<file path="src/rtl/ringbuffer_readout.sv">
// Read-side controller for the PMT sample ring buffer: on trigger, waits for the post-trigger
// samples, freezes the writer and streams a fixed window out on a valid/ready interface.
module ringbuffer_readout #(
  parameter int unsigned SIZE  = 8,
  parameter int unsigned WIDTH = 14,
  parameter int unsigned PRE   = 16,
  parameter int unsigned LEN   = 64
) (
  input  logic             clk,
  input  logic             rst,
  input  logic             trigger,
  input  logic [SIZE-1:0]  wr_ptr,
  output logic             wr_hold,
  output logic             rb_rd_en,
  output logic [SIZE-1:0]  rb_addr,
  input  logic [WIDTH-1:0] rb_data,
  output logic [WIDTH-1:0] dout,
  output logic             dout_valid,
  input  logic             dout_ready,
  output logic             dout_last,
  output logic             busy,
  output logic [7:0]       missed_trig
);

  typedef enum logic [1:0] {StIdle, StWait, StRead, StDrain} state_e;

  state_e          state;
  logic [SIZE-1:0] start_addr;
  logic [SIZE-1:0] end_addr;
  logic [SIZE-1:0] count;
  logic [SIZE-1:0] trig_start;
  logic            load;
  logic            last_load;

  // Sample at wr_ptr in the trigger cycle is the first post-trigger sample.
  assign trig_start = wr_ptr - SIZE'(PRE);
  assign load       = (state == StRead) && (!dout_valid || dout_ready);
  assign last_load  = load && (count == SIZE'(LEN - 1));

  always_ff @(posedge clk or posedge rst) begin
    if (rst) begin
      state       <= StIdle;
      start_addr  <= '0;
      end_addr    <= '0;
      count       <= '0;
      rb_addr     <= '0;
      rb_rd_en    <= 1'b0;
      wr_hold     <= 1'b0;
      dout        <= '0;
      dout_valid  <= 1'b0;
      dout_last   <= 1'b0;
      busy        <= 1'b0;
      missed_trig <= '0;
    end else begin
      if (trigger && (state != StIdle) && (missed_trig != 8'hff)) begin
        missed_trig <= missed_trig + 8'd1;
      end
      unique case (state)
        StIdle: begin
          if (trigger) begin
            start_addr <= trig_start;
            end_addr   <= trig_start + SIZE'(LEN);
            busy       <= 1'b1;
            state      <= StWait;
          end
        end
        StWait: begin
          // The write landing at end_addr on this edge is outside the window.
          if (wr_ptr == end_addr) begin
            wr_hold  <= 1'b1;
            rb_rd_en <= 1'b1;
            rb_addr  <= start_addr;
            count    <= '0;
            state    <= StRead;
          end
        end
        StRead: begin
          if (load) begin
            dout       <= rb_data;
            dout_valid <= 1'b1;
            dout_last  <= last_load;
            rb_addr    <= rb_addr + 1'b1;
            count      <= count + 1'b1;
            if (last_load) begin
              rb_rd_en <= 1'b0;
              state    <= StDrain;
            end
          end
        end
        StDrain: begin
          if (dout_ready) begin
            dout_valid <= 1'b0;
            dout_last  <= 1'b0;
            wr_hold    <= 1'b0;
            busy       <= 1'b0;
            state      <= StIdle;
          end
        end
        default: state <= StIdle;
      endcase
    end
  end

endmodule

</file>
<file path="config.mk">
export PLATFORM = asap7
export DESIGN_NAME = ringbuffer_readout
export DESIGN_NICKNAME = d
export VERILOG_FILES = /design/src/rtl/ringbuffer_readout.sv
export SDC_FILE = /design/constraint.sdc
export NUM_CORES = 1
export LEC_CHECK = 0
export BUFFER_PORTS_ARGS = -buffer_cell BUFx3_ASAP7_75t_R
export CAP_MARGIN = 20
export CORE_ASPECT_RATIO = 1.25
export CORE_UTILIZATION = 56
export CORNER = BC
export DETAILED_ROUTE_END_ITERATION = 7
export GPL_ROUTABILITY_DRIVEN = 0
export PLACE_DENSITY = 0.91
export SYNTH_ARGS = -nofsm -noshare
export SYNTH_HDL_FRONTEND = slang
export SYNTH_SLANG_ARGS = --single-unit
</file>
<file path="constraint.sdc">
# times in ps, capacitances in fF
create_clock -name clk -period 270 [get_ports clk]
set_clock_uncertainty 10 [all_clocks]
set_input_delay 13.5 -clock clk [delete_from_list [all_inputs] [get_ports clk]]
set_output_delay 13.5 -clock clk [all_outputs]
set_load 2 [all_outputs]
</file>
Yosys cells after proc, flatten, opt, wreduce, memory -nomap -nowiden
Index checks and enable logic that the tools add are counted.
W data, S select, Z words.
{"block": "word_totals", "word_cells": 72, "output_inout_bits": 35, "register_bits": 61}
{"block": "op_classes", "eq_ne": 11, "mux": 24, "add_sub_neg": 5, "reduce_logical": 20}
{"op": "$mux W8", "n": 4}
{"op": "$pmux W8 S2", "n": 2}
{"op": "$add A8 B1 Y8 const B", "n": 3}
{"op": "$reduce_and A3 Y1", "n": 4}
{"op": "$mux W2", "n": 5}
{"op": "$ne A2 B2 Y1 const B", "n": 5}
{"op": "$pmux W1 S2", "n": 5}
{"op": "$reduce_bool A2 Y1", "n": 5}
{"op": "$add A8 B7 Y8 const B", "n": 1}
{"op": "$eq A8 B6 Y1 const B", "n": 1}
{"op": "$eq A8 B8 Y1", "n": 1}
{"op": "$ne A8 B8 Y1 const B", "n": 1}
{"op": "$pmux W2 S4", "n": 1}
{"op": "$sub A8 B5 Y8 const B", "n": 1}
{"op": "$mux W1", "n": 7}
{"op": "$reduce_and A5 Y1", "n": 1}
{"op": "$eq A2 B2 Y1 const B", "n": 2}
{"op": "$logic_and A1 B1 Y1", "n": 4}
{"op": "$reduce_and A2 Y1", "n": 2}
{"op": "$reduce_and A4 Y1", "n": 1}
{"op": "$eq A2 B1 Y1 const B", "n": 1}
{"op": "$logic_not A2 Y1", "n": 1}
{"op": "$logic_not A1 Y1", "n": 1}
{"op": "$logic_or A1 B1 Y1", "n": 1}

Longest topological paths before layout
Gate-level depths: netlist (run 1).
{"block": "logic_depth", "depth_word": 7, "depth_mapped": 7}

Worst setup path before layout (run 1)
No wires, ideal clock.
{"block": "synth_path", "path_kind": "register to register", "start": "reg count[0]", "end": "reg count[5]", "stages_incl_launch_ff": 7, "n_path_buf": 1, "slack_ps": 65.0, "arrival_ps": 180.5, "t_required_ps": 245.5, "cell_sequence": "DFFASRHQNx1 -> OR3x1 -> OR4x1 -> BUFx3 -> OR3x1 -> XOR2x2 -> AND2x4"}
{"block": "synth_via", "elab_chain_len": 3}
{"item": "from (decl)", "line": "30", "source": "logic [SIZE-1:0] count;"}
{"item": "from (signal assigned)", "line": "83", "source": "count <= count + 1'b1;"}
{"item": "$add A8 B1 Y8", "line": "83"}
{"item": "$mux W8", "line": "78", "source": "if (load) begin"}
{"item": "$pmux W8 S2", "line": "58", "source": "unique case (state)"}
Every way passes these cells. The select of a mux whose other input is x is not followed.
A chain may end at the register's enable or synchronous reset.

Worst setup path in the final report (run 1)
{"block": "layout_path", "start": "reg state[1]", "end": "reg rb_addr[0]"}
{"block": "layout_via", "elab_chain_len": 4, "word_cells_on_any_way": 8, "cone_classes": "eq/ne: 4; mux: 1; reduce/logical: 3"}
{"item": "from (decl)", "line": "27", "source": "state_e state;"}
{"item": "from (signal assigned)", "line": "42", "source": "state <= StIdle;"}
{"item": "from (signal assigned)", "line": "64", "source": "state <= StWait;"}
{"item": "from (signal assigned)", "line": "74", "source": "state <= StRead;"}
{"item": "$eq A2 B2 Y1", "line": "37, 58"}
{"item": "$logic_and A1 B1 Y1", "line": "37", "source": "assign load = (state == StRead) && (!dout_valid || dout_ready);"}
{"item": "$ne A2 B2 Y1 (no source line)"}
{"item": "$reduce_and A3 Y1 (no source line)"}
{"item": "to (signal assigned)", "line": "72", "source": "rb_addr <= start_addr;"}
{"item": "to (signal assigned)", "line": "82", "source": "rb_addr <= rb_addr + 1'b1;"}
{"item": "to (decl)", "line": "15", "source": "output logic [SIZE-1:0] rb_addr,"}
Several ways; a longest one is shown, not always the timed one.

==> qor.txt, run 1 <==
Final Hold Fails - 0
DRT Wirelength - 830 um
CP top delay family - compound AO/OA/AOI/OAI gates
die width - 9.85 um
HPWL Detailed - 574 um
Syn Inst Count - 293
remaining global-route overflow - 0
WP data arrival - 249 ps
Pins Over Slew Limit - 0
RSZ-0062 raised after global routing - no
crit path launch - state[1]$_DFFE_PP0P_
synth warn - 1
Tmin final - 228 ps
Fmax - 4380 MHz
area occupied by multi-input gates - 18.9 um2
Max-slew headroom - 0.584
die area - 116 um2
Clk Latency, worst-skew pair - 43 ps
Syn Area/Cell - 0.147 um2
drt wl/cell - 1.57 um
Ant. Diodes - 0
pwr dens - 20100 nW/um2
Cell Area, Synth - 43.2 um2
DR vias - 3177
Max VDD drop - 4740 uV
Via density - 6.01
R2R Path End - rb_addr[0]$_DFFE_PP0P_
CTS buffer count - 5
crit path max fanout - 18
ANT nets after route - 0
sequential fraction of the synthesis area - 0.483
first-pass GRT wire length - 1.39 mm
H-tree levels - 2
Residual DRC - 0
R2R Path Start - state[1]$_DFFE_PP0P_
initial core utilization - 0.571
distinct cell type count after synthesis - 34
proportion of layout cells with a drive suffix above 1 - 0.449
Worst EP required - 291 ps
core footprint - 75.6 um2
ranking of synthesized cells by area - DFFASRHQNx1 48%, OA21x2 6.1%, INVx1 4.9%
status - complete, no violations
crit start category - flop
number of placement rows - 36
CTS max path bufs - 2
final critical-path share of the clock period - 0.846
CTS tree - done
I/O Buffers - 60
overall power - 1130 uW
Clk pin slew, worst setup/hold paths - 35 ps
Post-CTS Resized - 0
worst path cell trace - INVx1 -> OA211x2 -> NAND2x1 -> AO221x1 -> OA21x2
cell taking the most area after synthesis - DFFASRHQNx1
clk sinks - 55
Critical path buffers and inverters - 1
largest net degree at the start of global routing - 56
Worst Tran Pin Value - 133 ps
total track usage - 0.0912
CP Capture Type - flop
Setup TNS - 0 ps
Worst path slowest cell - DFFASRHQNx1
Leakage - 0.0314 uW
Synth top area share - 0.483
delay of the slowest cell on the worst path - 62 ps
R2R Setup Slk - 42 ps
DRT iter0 DRCs - 82
I/O Pins - 61
clk root buf - BUFx2
Tightest Hold Check Type - in2async
R2R depth - 5
Layout area overhead - 30.4%
FF+latch count, synth - 55
CP Class - reg2reg
vias in the first global route - 3069
fill count - 371
nets - 483
FF/Latch Area - 20.8 um2
TritonRoute pass-1 iters - 3
final setup vio count - 0
Die Span Y - 11.8 um
number of max-cap violations - 0
layout make-up:
| type | instances | share of cell area |
|---|---|---|
| repair buffers | 115 | 0.166 |
| flip-flops and latches | 55 | 0.370 |
| tie cells | 55 | 0.0427 |
| clock buffers | 5 | 0.00648 |
| clock inverters | 2 | 0.00285 |
| multi-input cells | 176 | 0.335 |
| inverters | 49 | 0.0394 |
| well taps | 72 | 0.0373 |
state kept, by name, indices dropped and copies added, names as in the netlist:
signal       cells
wr_hold          1
count            8
rb_rd_en         1
start_addr       8
rb_addr          8
dout_valid       1
dout            14
end_addr         2
missed_trig      8
dout_last        1
state            2
busy             1
worst max path at each step:
stage	end	slack [ps]	depth (start not counted)
after floorplan	count[5]$_DFFE_PP0P_	65	6
after global placement	rb_addr[0]$_DFFE_PP0P_	53	5
after detailed placement	rb_addr[0]$_DFFE_PP0P_	49	5
after CTS	rb_addr[0]$_DFFE_PP0P_	42	5
after global routing	rb_addr[0]$_DFFE_PP0P_	34	5
final	rb_addr[0]$_DFFE_PP0P_	42	5
what timing repair did:
| item | in CTS | in global routing |
|---|---|---|
| hold buffers | 49 | 1 |
| hold endpoints to repair | 85 | 1 |
| setup buffers | 0 | 0 |
where the power goes:
| group | switching [uW] | internal (uW) |
|---|---|---|
| Clock | 94.8 | 30.4 |
| Sequential | 103 | 407 |
| Combinational | 210 | 287 |
| Total | 408 | 724 |
synth_stat cells:
master,number
AOI21x1,3
DFFASRHQNx1,55
OR4x1,6
AND4x2,2
AO221x1,2
OR5x1,1
AND2x2,11
AO21x1,17
AO22x2,1
XNOR2x2,7
XOR2x2,10
NAND3x2,1
XOR2x1,1
AND2x4,2
INVx6,1
OA211x2,5
AND4x1,1
AOI211x1,1
OR2x2,16
BUFx6f,4
AO32x1,2
OA21x2,26
OR3x1,15
NOR2x2,1
TIEHIx1,1
BUFx3,3
AO22x1,1
NAND3x1,4
NAND2x1,13
INVx1,48
NOR2x1,7
BUFx2,5
OAI21x1,10
AND3x1,10
logic make-up (layout without fill, tap and decap cells):
kind of cell | count (synthesis) | in the layout | share of synthesized area
AND/OR/NAND/NOR | 90 | 90 | 0.202
AO/OA/AOI/OAI | 68 | 68 | 0.167
buffers and inverters | 61 | 171 | 0.0794
flip-flops | 55 | 55 | 0.483
XOR/XNOR | 18 | 18 | 0.0672
other | 1 | 55 | 0.00101
worst reg2reg max path, stage delays in order (launching register included):
cell,delay [ps]
DFFASRHQNx1,62
INVx1,29
OA211x2,56
NAND2x1,23
AO221x1,20
OA21x2,16
placed cells by master (no fill, tap or decap), drive strengths merged, types with 13 or more instances in the layout:
master / instances
AO21: 17
OA21: 26
OR3: 15
DFFASRHQN: 55
TIEHI: 55
BUF: 120
NAND2: 13
OR2: 16
INV: 51
AND2: 13
layer usage:
layer / share of wire / routed length [um] / global-route usage
M7: 0 / 0 / 0
M6: 0 / 0 / 0
M5: 0.036 / 30 / 0.0238
M4: 0.089 / 74 / 0.0229
M3: 0.53 / 444 / 0.204
M2: 0.34 / 281 / 0.192
stage by stage:
stage | worst slack, ps | cell area (um2) | hold WS (ps) | util | instances
global placement | 52.6 | 52.1 | 19.2 | 0.689 | 472
finish | 41.7 | 56.3 | 1.27 | 0.745 | 529
detailed placement | 48.6 | 52.1 | 19.8 | 0.689 | 472
global route | 33.9 | 56.3 | 1.20 | 0.745 | 529
floorplan | 65.0 | 45.5 | 6.42 | - | 347
CTS | 42.0 | 56.2 | 0.412 | 0.744 | 528
No activity file was read; power rests on OpenSTA's default activity.
==> run 2, diff against run 1 <==
--- a/config.mk
+++ b/config.mk
@@ -8,11 +8,11 @@
 export BUFFER_PORTS_ARGS = -buffer_cell BUFx3_ASAP7_75t_R
 export CAP_MARGIN = 20
 export CORE_ASPECT_RATIO = 1.25
-export CORE_UTILIZATION = 56
+export CORE_UTILIZATION = 51
 export CORNER = BC
 export DETAILED_ROUTE_END_ITERATION = 7
 export GPL_ROUTABILITY_DRIVEN = 0
-export PLACE_DENSITY = 0.91
+export PLACE_DENSITY = 0.88
 export SYNTH_ARGS = -nofsm -noshare
 export SYNTH_HDL_FRONTEND = slang
 export SYNTH_SLANG_ARGS = --single-unit
==> constraint.sdc (replaced) <==
# times in ps, capacitances in fF
create_clock -name clk -period 200 [get_ports clk]
set_clock_uncertainty 10 [all_clocks]
set_input_delay 10 -clock clk [delete_from_list [all_inputs] [get_ports clk]]
set_output_delay 10 -clock clk [all_outputs]
set_load 2 [all_outputs]
==> run 2 against run 1 <==
Compared with the run above:
- clock power grew 42%
- first-iteration DRC count grew 48%
- count of clock-buffer cells in the layout grew 1
- the flow now finishes with violations (negative hold slack)
- largest power group is now combinational cells
- cell count grew 8.7%
- routed wire length grew 8.4%
- sequential share of layout area shrank 2.5 points
- global-route usage shrank 0.39 points
==> qor.txt, run 2 (synthesis results as in run 1) <==
Max VDD drop - 7600 uV (+60%)
number of placement rows - 37 (+2.8%)
Worst Tran Pin Value - 122 ps (-11.0 ps)
Final Hold Fails - 8 (+8)
Ant. Diodes - 0 (unchanged)
overall power - 1630 uW (+44%)
CTS tree - done
final setup vio count - 0 (unchanged)
max reg flops - 14 (unchanged)
die width - 10.2 um (+3.8%)
delay of the slowest cell on the worst path - 51 ps (-11 ps)
core footprint - 81.5 um2 (+7.8%)
TritonRoute pass-1 iters - 3 (unchanged)
Pins Over Slew Limit - 0 (unchanged)
DR vias - 3402 (+7.1%)
Worst path slowest cell - DFFASRHQNx1
remaining global-route overflow - 0 (unchanged)
number of max-cap violations - 0 (unchanged)
crit path max fanout - 7 (-11)
placed cell area - 53.9 um2 (+3.5%)
clk sinks - 55 (unchanged)
proportion of layout cells with a drive suffix above 1 - 0.505 (+0.0564)
I/O Buffers - 60 (unchanged)
die area - 126 um2 (+7.9%)
Setup WS post-layout - 3.12 ps (-38.6 ps)
worst path cell trace - XOR2x2 -> AND4x2 -> NAND3x2 -> BUFx6f -> NAND3x1 -> OA211x2
Residual DRC - 0 (unchanged)
Via density - 5.92 (-1.5%)
Layout area overhead - 39.9%
Die Span Y - 12.3 um (+4.0%)
drt wl/cell - 1.57 um (-0.24%)
CP Class - reg2reg
final instance area - 60.4 um2 (+7.3%)
largest net degree at the start of global routing - 56 (unchanged)
I/O Pins - 61 (unchanged)
Worst EP required - 220 ps (-70 ps)
ANT nets after route - 0 (unchanged)
Max-slew headroom - 0.619 (+0.0343)
H-tree levels - 2 (unchanged)
initial core utilization - 0.530 (-0.0412)
total track usage - 0.0872 (-0.00394)
WP data arrival - 217 ps (-31 ps)
first-pass GRT wire length - 1.43 mm (+2.8%)
Clk Latency, worst-skew pair - 44 ps (about the same)
HPWL Detailed - 608 um (+6.0%)
CTS buffer count - 5 (unchanged)
Tightest Hold Check Type - in2async
fin util - 0.741 (-0.00341)
CP Capture Type - flop
Reg with most FFs - dout
final critical-path share of the clock period - 0.984 (+0.139)
most frequent cells in the layout - 86 x BUFx3, 73 x BUFx2, 55 x DFFASRHQNx1, 55 x TIEHIx1, 47 x INVx1
Tmin final - 197 ps (-31.4 ps)
Leakage - 0.0360 uW (+15%)
pwr dens - 27000 nW/um2 (+34%)
most common cell after layout, fill and taps aside - BUFx3
CTS max path bufs - 2 (unchanged)
DRT iter0 DRCs - 121 (+48%)
pre-CTS setup slack - -5.00 ps (-53.6 ps)
crit start category - flop
status - complete, but fails checks
vias in the first global route - 3172 (+3.4%)
R2R Setup Slk - 3 ps (-39 ps)
Fmax - 5080 MHz (+16%)
Clk pin slew, worst setup/hold paths - 35 ps (about the same)
RSZ-0062 raised after global routing - yes
DRT Wirelength - 900 um (+8.4%)
clk root buf - BUFx2
failing checks - negative hold slack
nets - 526 (+8.9%)
WHS - -2.46 ps (-3.73 ps)
-- run 2: changes by cell type in the layout (fill, tap and decap cells not counted), sizes merged --
cell  before  now
BUF      120  164
-- run 2: stage by stage --
stage,std cells,setup TNS [ps]
floorplan,347,0
global placement,493,-5.82
detailed placement,493,-16.1
CTS,556,0
global route,575,-2.64
finish,575,0
-- run 2: worst paths after layout --
| kind | to | from | cells past startpoint |
|---|---|---|---|
| min | dout[5]$_DFFE_PP0P_ | rst | 4 |
| max reg2reg | rb_addr[1]$_DFFE_PP0P_ | end_addr[7]$_DFFE_PP0P_ | 6 |
| min reg2reg | rb_rd_en$_DFFE_PP0P_ | rb_rd_en$_DFFE_PP0P_ | 1 |
| max in group asynchronous | end_addr[7]$_DFFE_PP0P_ | rst | 4 |
| min in group clk | start_addr[1]$_DFFE_PP0P_ | wr_ptr[1] | 5 |
| max | rb_addr[1]$_DFFE_PP0P_ | end_addr[7]$_DFFE_PP0P_ | 6 |
-- run 2: critical path, delay by kind of cell, from the launching register on --
| kind | cells | cell delay (ps) |
|---|---|---|
| AO/OA/AOI/OAI | 1 | 20 |
| XOR/XNOR | 1 | 28 |
| buffers and inverters | 1 | 18 |
| flip-flops | 1 | 51 |
| AND/OR/NAND/NOR | 3 | 55 |
-- run 2: timing repair --
item                                   4_1_cts  5_1_grt
setup buffers                                1        6
endpoints found under the hold margin       90       12
cloned                                       0        1
setup endpoints to repair                    9        8
hold buffers                                54       12
pin swaps                                    0        5
resized for setup                            3        4
-- run 2: layer usage --
layer,track usage,wire [um],up-vias,part of all wire
M7,0,0,-,0
M6,0,0,0,0
M5,0.0230,24,0,0.027
M4,0.0270,105,22,0.12
M3,0.186,471,246,0.52
M2,0.190,299,1827,0.33
M1,-,-,1307,-
-- run 2: cell type report --
type / count / area (um2)
Fill cell: 364 / 21.1
Sequential cell: 55 / 20.8
Multi-Input combinational cell: 176 / 19.0
Timing Repair Buffer: 158 / 13.1
Tie cell: 55 / 2.41
Inverter: 49 / 2.23
Tap cell: 74 / 2.16
Clock buffer: 6 / 0.437
Clock inverter: 2 / 0.146
-- run 2: power breakdown --
group	switching [uW]	internal, uW
clock	131	46.8
combinational	341	457
sequential	107	549
total	580	1050
==> run 3, diff against run 2 <==
--- a/config.mk
+++ b/config.mk
@@ -5,12 +5,12 @@
 export SDC_FILE = /design/constraint.sdc
 export NUM_CORES = 1
 export LEC_CHECK = 0
-export BUFFER_PORTS_ARGS = -buffer_cell BUFx3_ASAP7_75t_R
 export CAP_MARGIN = 20
 export CORE_ASPECT_RATIO = 1.25
-export CORE_UTILIZATION = 51
+export CORE_UTILIZATION = 57
 export CORNER = BC
 export DETAILED_ROUTE_END_ITERATION = 7
+export DONT_BUFFER_PORTS = 1
 export GPL_ROUTABILITY_DRIVEN = 0
 export PLACE_DENSITY = 0.88
 export SYNTH_ARGS = -nofsm -noshare
==> run 3 against run 2 <==
Compared with the run above:
- the flow finishes with violations (negative hold slack, negative setup slack)
- first-iteration DRC count is 55% lower
- largest power group unchanged
- non-clock buffer count fell by 37
- routed wire length up 2.9%
- sequential share of layout area increased by 2.2 points
- critical path type unchanged
- sequential power about the same
- utilization grew 3.7 points
==> qor.txt, run 3 (synthesis results as in run 1) <==
Leakage - 0.0318 uW (-12%)
Tmin final - 201 ps (+3.91 ps)
Comb pwr share - 0.447 (-0.042)
max reg flops - 14 (unchanged)
Clk Latency, worst-skew pair - 45 ps (about the same)
die area - 115 um2 (-8.7%)
Layout area overhead - 31.6%
Finished Layout Cells - 535 (-7.0%)
Tightest Hold Check Type - in2async
WP data arrival - 222 ps (+4 ps)
pre-CTS setup slack - 0.0718 ps (+5.07 ps)
most frequent cells in the layout - 98 x BUFx2, 55 x DFFASRHQNx1, 55 x TIEHIx1, 47 x INVx1, 27 x BUFx3
CP Class - reg2reg
die width - 9.78 um (-4.4%)
CTS buffer count - 5 (unchanged)
CP Capture Type - flop
core footprint - 73.0 um2 (-10%)
Max-slew headroom - 0.602 (-0.0164)
DR vias - 3306 (-2.8%)
vias in the first global route - 3132 (-1.3%)
Clock Power Share - 0.134 (+0.025)
crit path max fanout - 7 (unchanged)
DRT iter0 DRCs - 55 (-55%)
final critical-path share of the clock period - 1.00 (+0.0196)
total track usage - 0.0989 (+0.0116)
Clk pin slew, worst setup/hold paths - 38 ps (+3 ps)
final setup vio count - 2 (+2)
CP top delay family - simple AND/OR/NAND/NOR gates
Worst Tran Pin Value - 127 ps (+5.25 ps)
overall power - 1570 uW (-3.7%)
status - complete, but fails checks
Post-Place Cells - 429 (-13%)
CTS max path bufs - 2 (unchanged)
Net Sw Frac - 0.361 (+0.00635)
TritonRoute pass-1 iters - 4 (+1)
sequential fraction of design power - 0.419 (+0.017)
WHS - -3.50 ps (-1.04 ps)
DRT Wirelength - 926 um (+2.9%)
CTS tree - done
HPWL Detailed - 598 um (-1.7%)
Residual DRC - 0 (unchanged)
Setup TNS - -1.24 ps (-1.24 ps)
nets - 490 (-6.8%)
delay of the slowest cell on the worst path - 65 ps (+14 ps)
worst path cell trace - OR4x2 -> OR3x1 -> XOR2x2 -> AND2x4
Critical path buffers and inverters - 0 (-1)
number of max-cap violations - 0 (unchanged)
Die Span Y - 11.7 um (-4.5%)
crit start category - flop
H-tree levels - 2 (unchanged)
Reg with most FFs - dout
remaining global-route overflow - 0 (unchanged)
Max VDD drop - 6870 uV (-9.6%)
clk sinks - 55 (unchanged)
RSZ-0062 raised after global routing - yes
failing checks - negative hold slack, negative setup slack
Ant. Diodes - 0 (unchanged)
Setup WS post-layout - -0.793 ps (-3.91 ps)
largest net degree at the start of global routing - 56 (unchanged)
Via density - 6.18 (+4.4%)
Worst EP required - 221 ps (about the same)
Worst path slowest cell - DFFASRHQNx1
initial core utilization - 0.592 (+0.0616)
internal power - 1000 uW (-4.6%)
first-pass GRT wire length - 1.48 mm (+3.1%)
number of placement rows - 35 (-5.4%)
drt wl/cell - 1.73 um (+11%)
ANT nets after route - 0 (unchanged)
pwr dens - 27700 nW/um2 (+2.4%)
Pins Over Slew Limit - 0 (unchanged)
clk root buf - BUFx2
most common cell after layout, fill and taps aside - BUFx2
Net Sw Power - 568 uW (-1.9%)
Final Hold Fails - 7 (-1)
proportion of layout cells with a drive suffix above 1 - 0.465 (-0.0405)
Fmax - 4980 MHz (-1.9%)
I/O Pins - 61 (unchanged)
I/O Buffers - 0 (-100%)
## run 3: final timing paths
kind	start	to	slack, ps	cells after the start
max	state[1]$_DFFE_PP0P_	count[7]$_DFFE_PP0P_	-0.8	4
min	rst	dout_last$_DFFE_PP0P_	-4	4
max reg2reg	state[1]$_DFFE_PP0P_	count[7]$_DFFE_PP0P_	-0.8	4
min reg2reg	rb_rd_en$_DFFE_PP0P_	rb_rd_en$_DFFE_PP0P_	29	1
max in group asynchronous	rst	rb_addr[4]$_DFFE_PP0P_	150	4
min in group clk	wr_ptr[2]	start_addr[2]$_DFFE_PP0P_	3	5
## run 3: metal layers
metal | global-route usage | part of all wire | routed length, um | vias to the layer above
M1 | - | - | - | 1238
M2 | 0.195 | 0.31 | 285 | 1799
M3 | 0.225 | 0.55 | 506 | 231
M4 | 0.0266 | 0.11 | 102 | 38
M5 | 0.0331 | 0.033 | 31 | 0
M6 | 0 | 0 | 0 | 0
M7 | 0 | 0 | 0 | -
## run 3: repair_timing
| action | in CTS | in global routing |
|---|---|---|
| hold endpoints to repair | 95 | 8 |
| pin swaps | 2 | 2 |
| setup buffers | 2 | 3 |
| hold buffers | 84 | 8 |
| resized for setup | 1 | 3 |
| cloned | 0 | 1 |
| setup endpoints to repair | 5 | 15 |
## run 3: worst min-delay path: cells and delay by family
family | cells | cell delay (ps)
buffers and inverters | 4 | 71
## run 3: per-stage QoR
step,area [um2],util
2_1_floorplan,45.5,-
4_1_cts,55.7,0.763
3_3_place_gp,48.6,0.666
3_5_place_dp,48.6,0.666
5_1_grt,56.8,0.779
6_report,56.8,0.779
## run 3: area by class of cell
class                      instances  area (um2)
clock buffer                       7       0.671
clock inverter                     1      0.0875
fill                             304        16.2
inverter                          49        2.23
multi-input combinational        177        19.2
sequential                        55        20.8
tap                               70        2.04
tie                               55        2.41
timing repair buffer             121        9.36
## run 3: power by group through the flow
stage | Combinational, uW | Clock [uW] | Sequential [uW]
2_1_floorplan | 491 | 0 | 682
3_3_place_gp | 602 | 0 | 669
3_5_place_dp | 612 | 0 | 672
4_1_cts | 675 | 211 | 659
5_1_grt | 733 | 220 | 668
6_report | 703 | 211 | 660
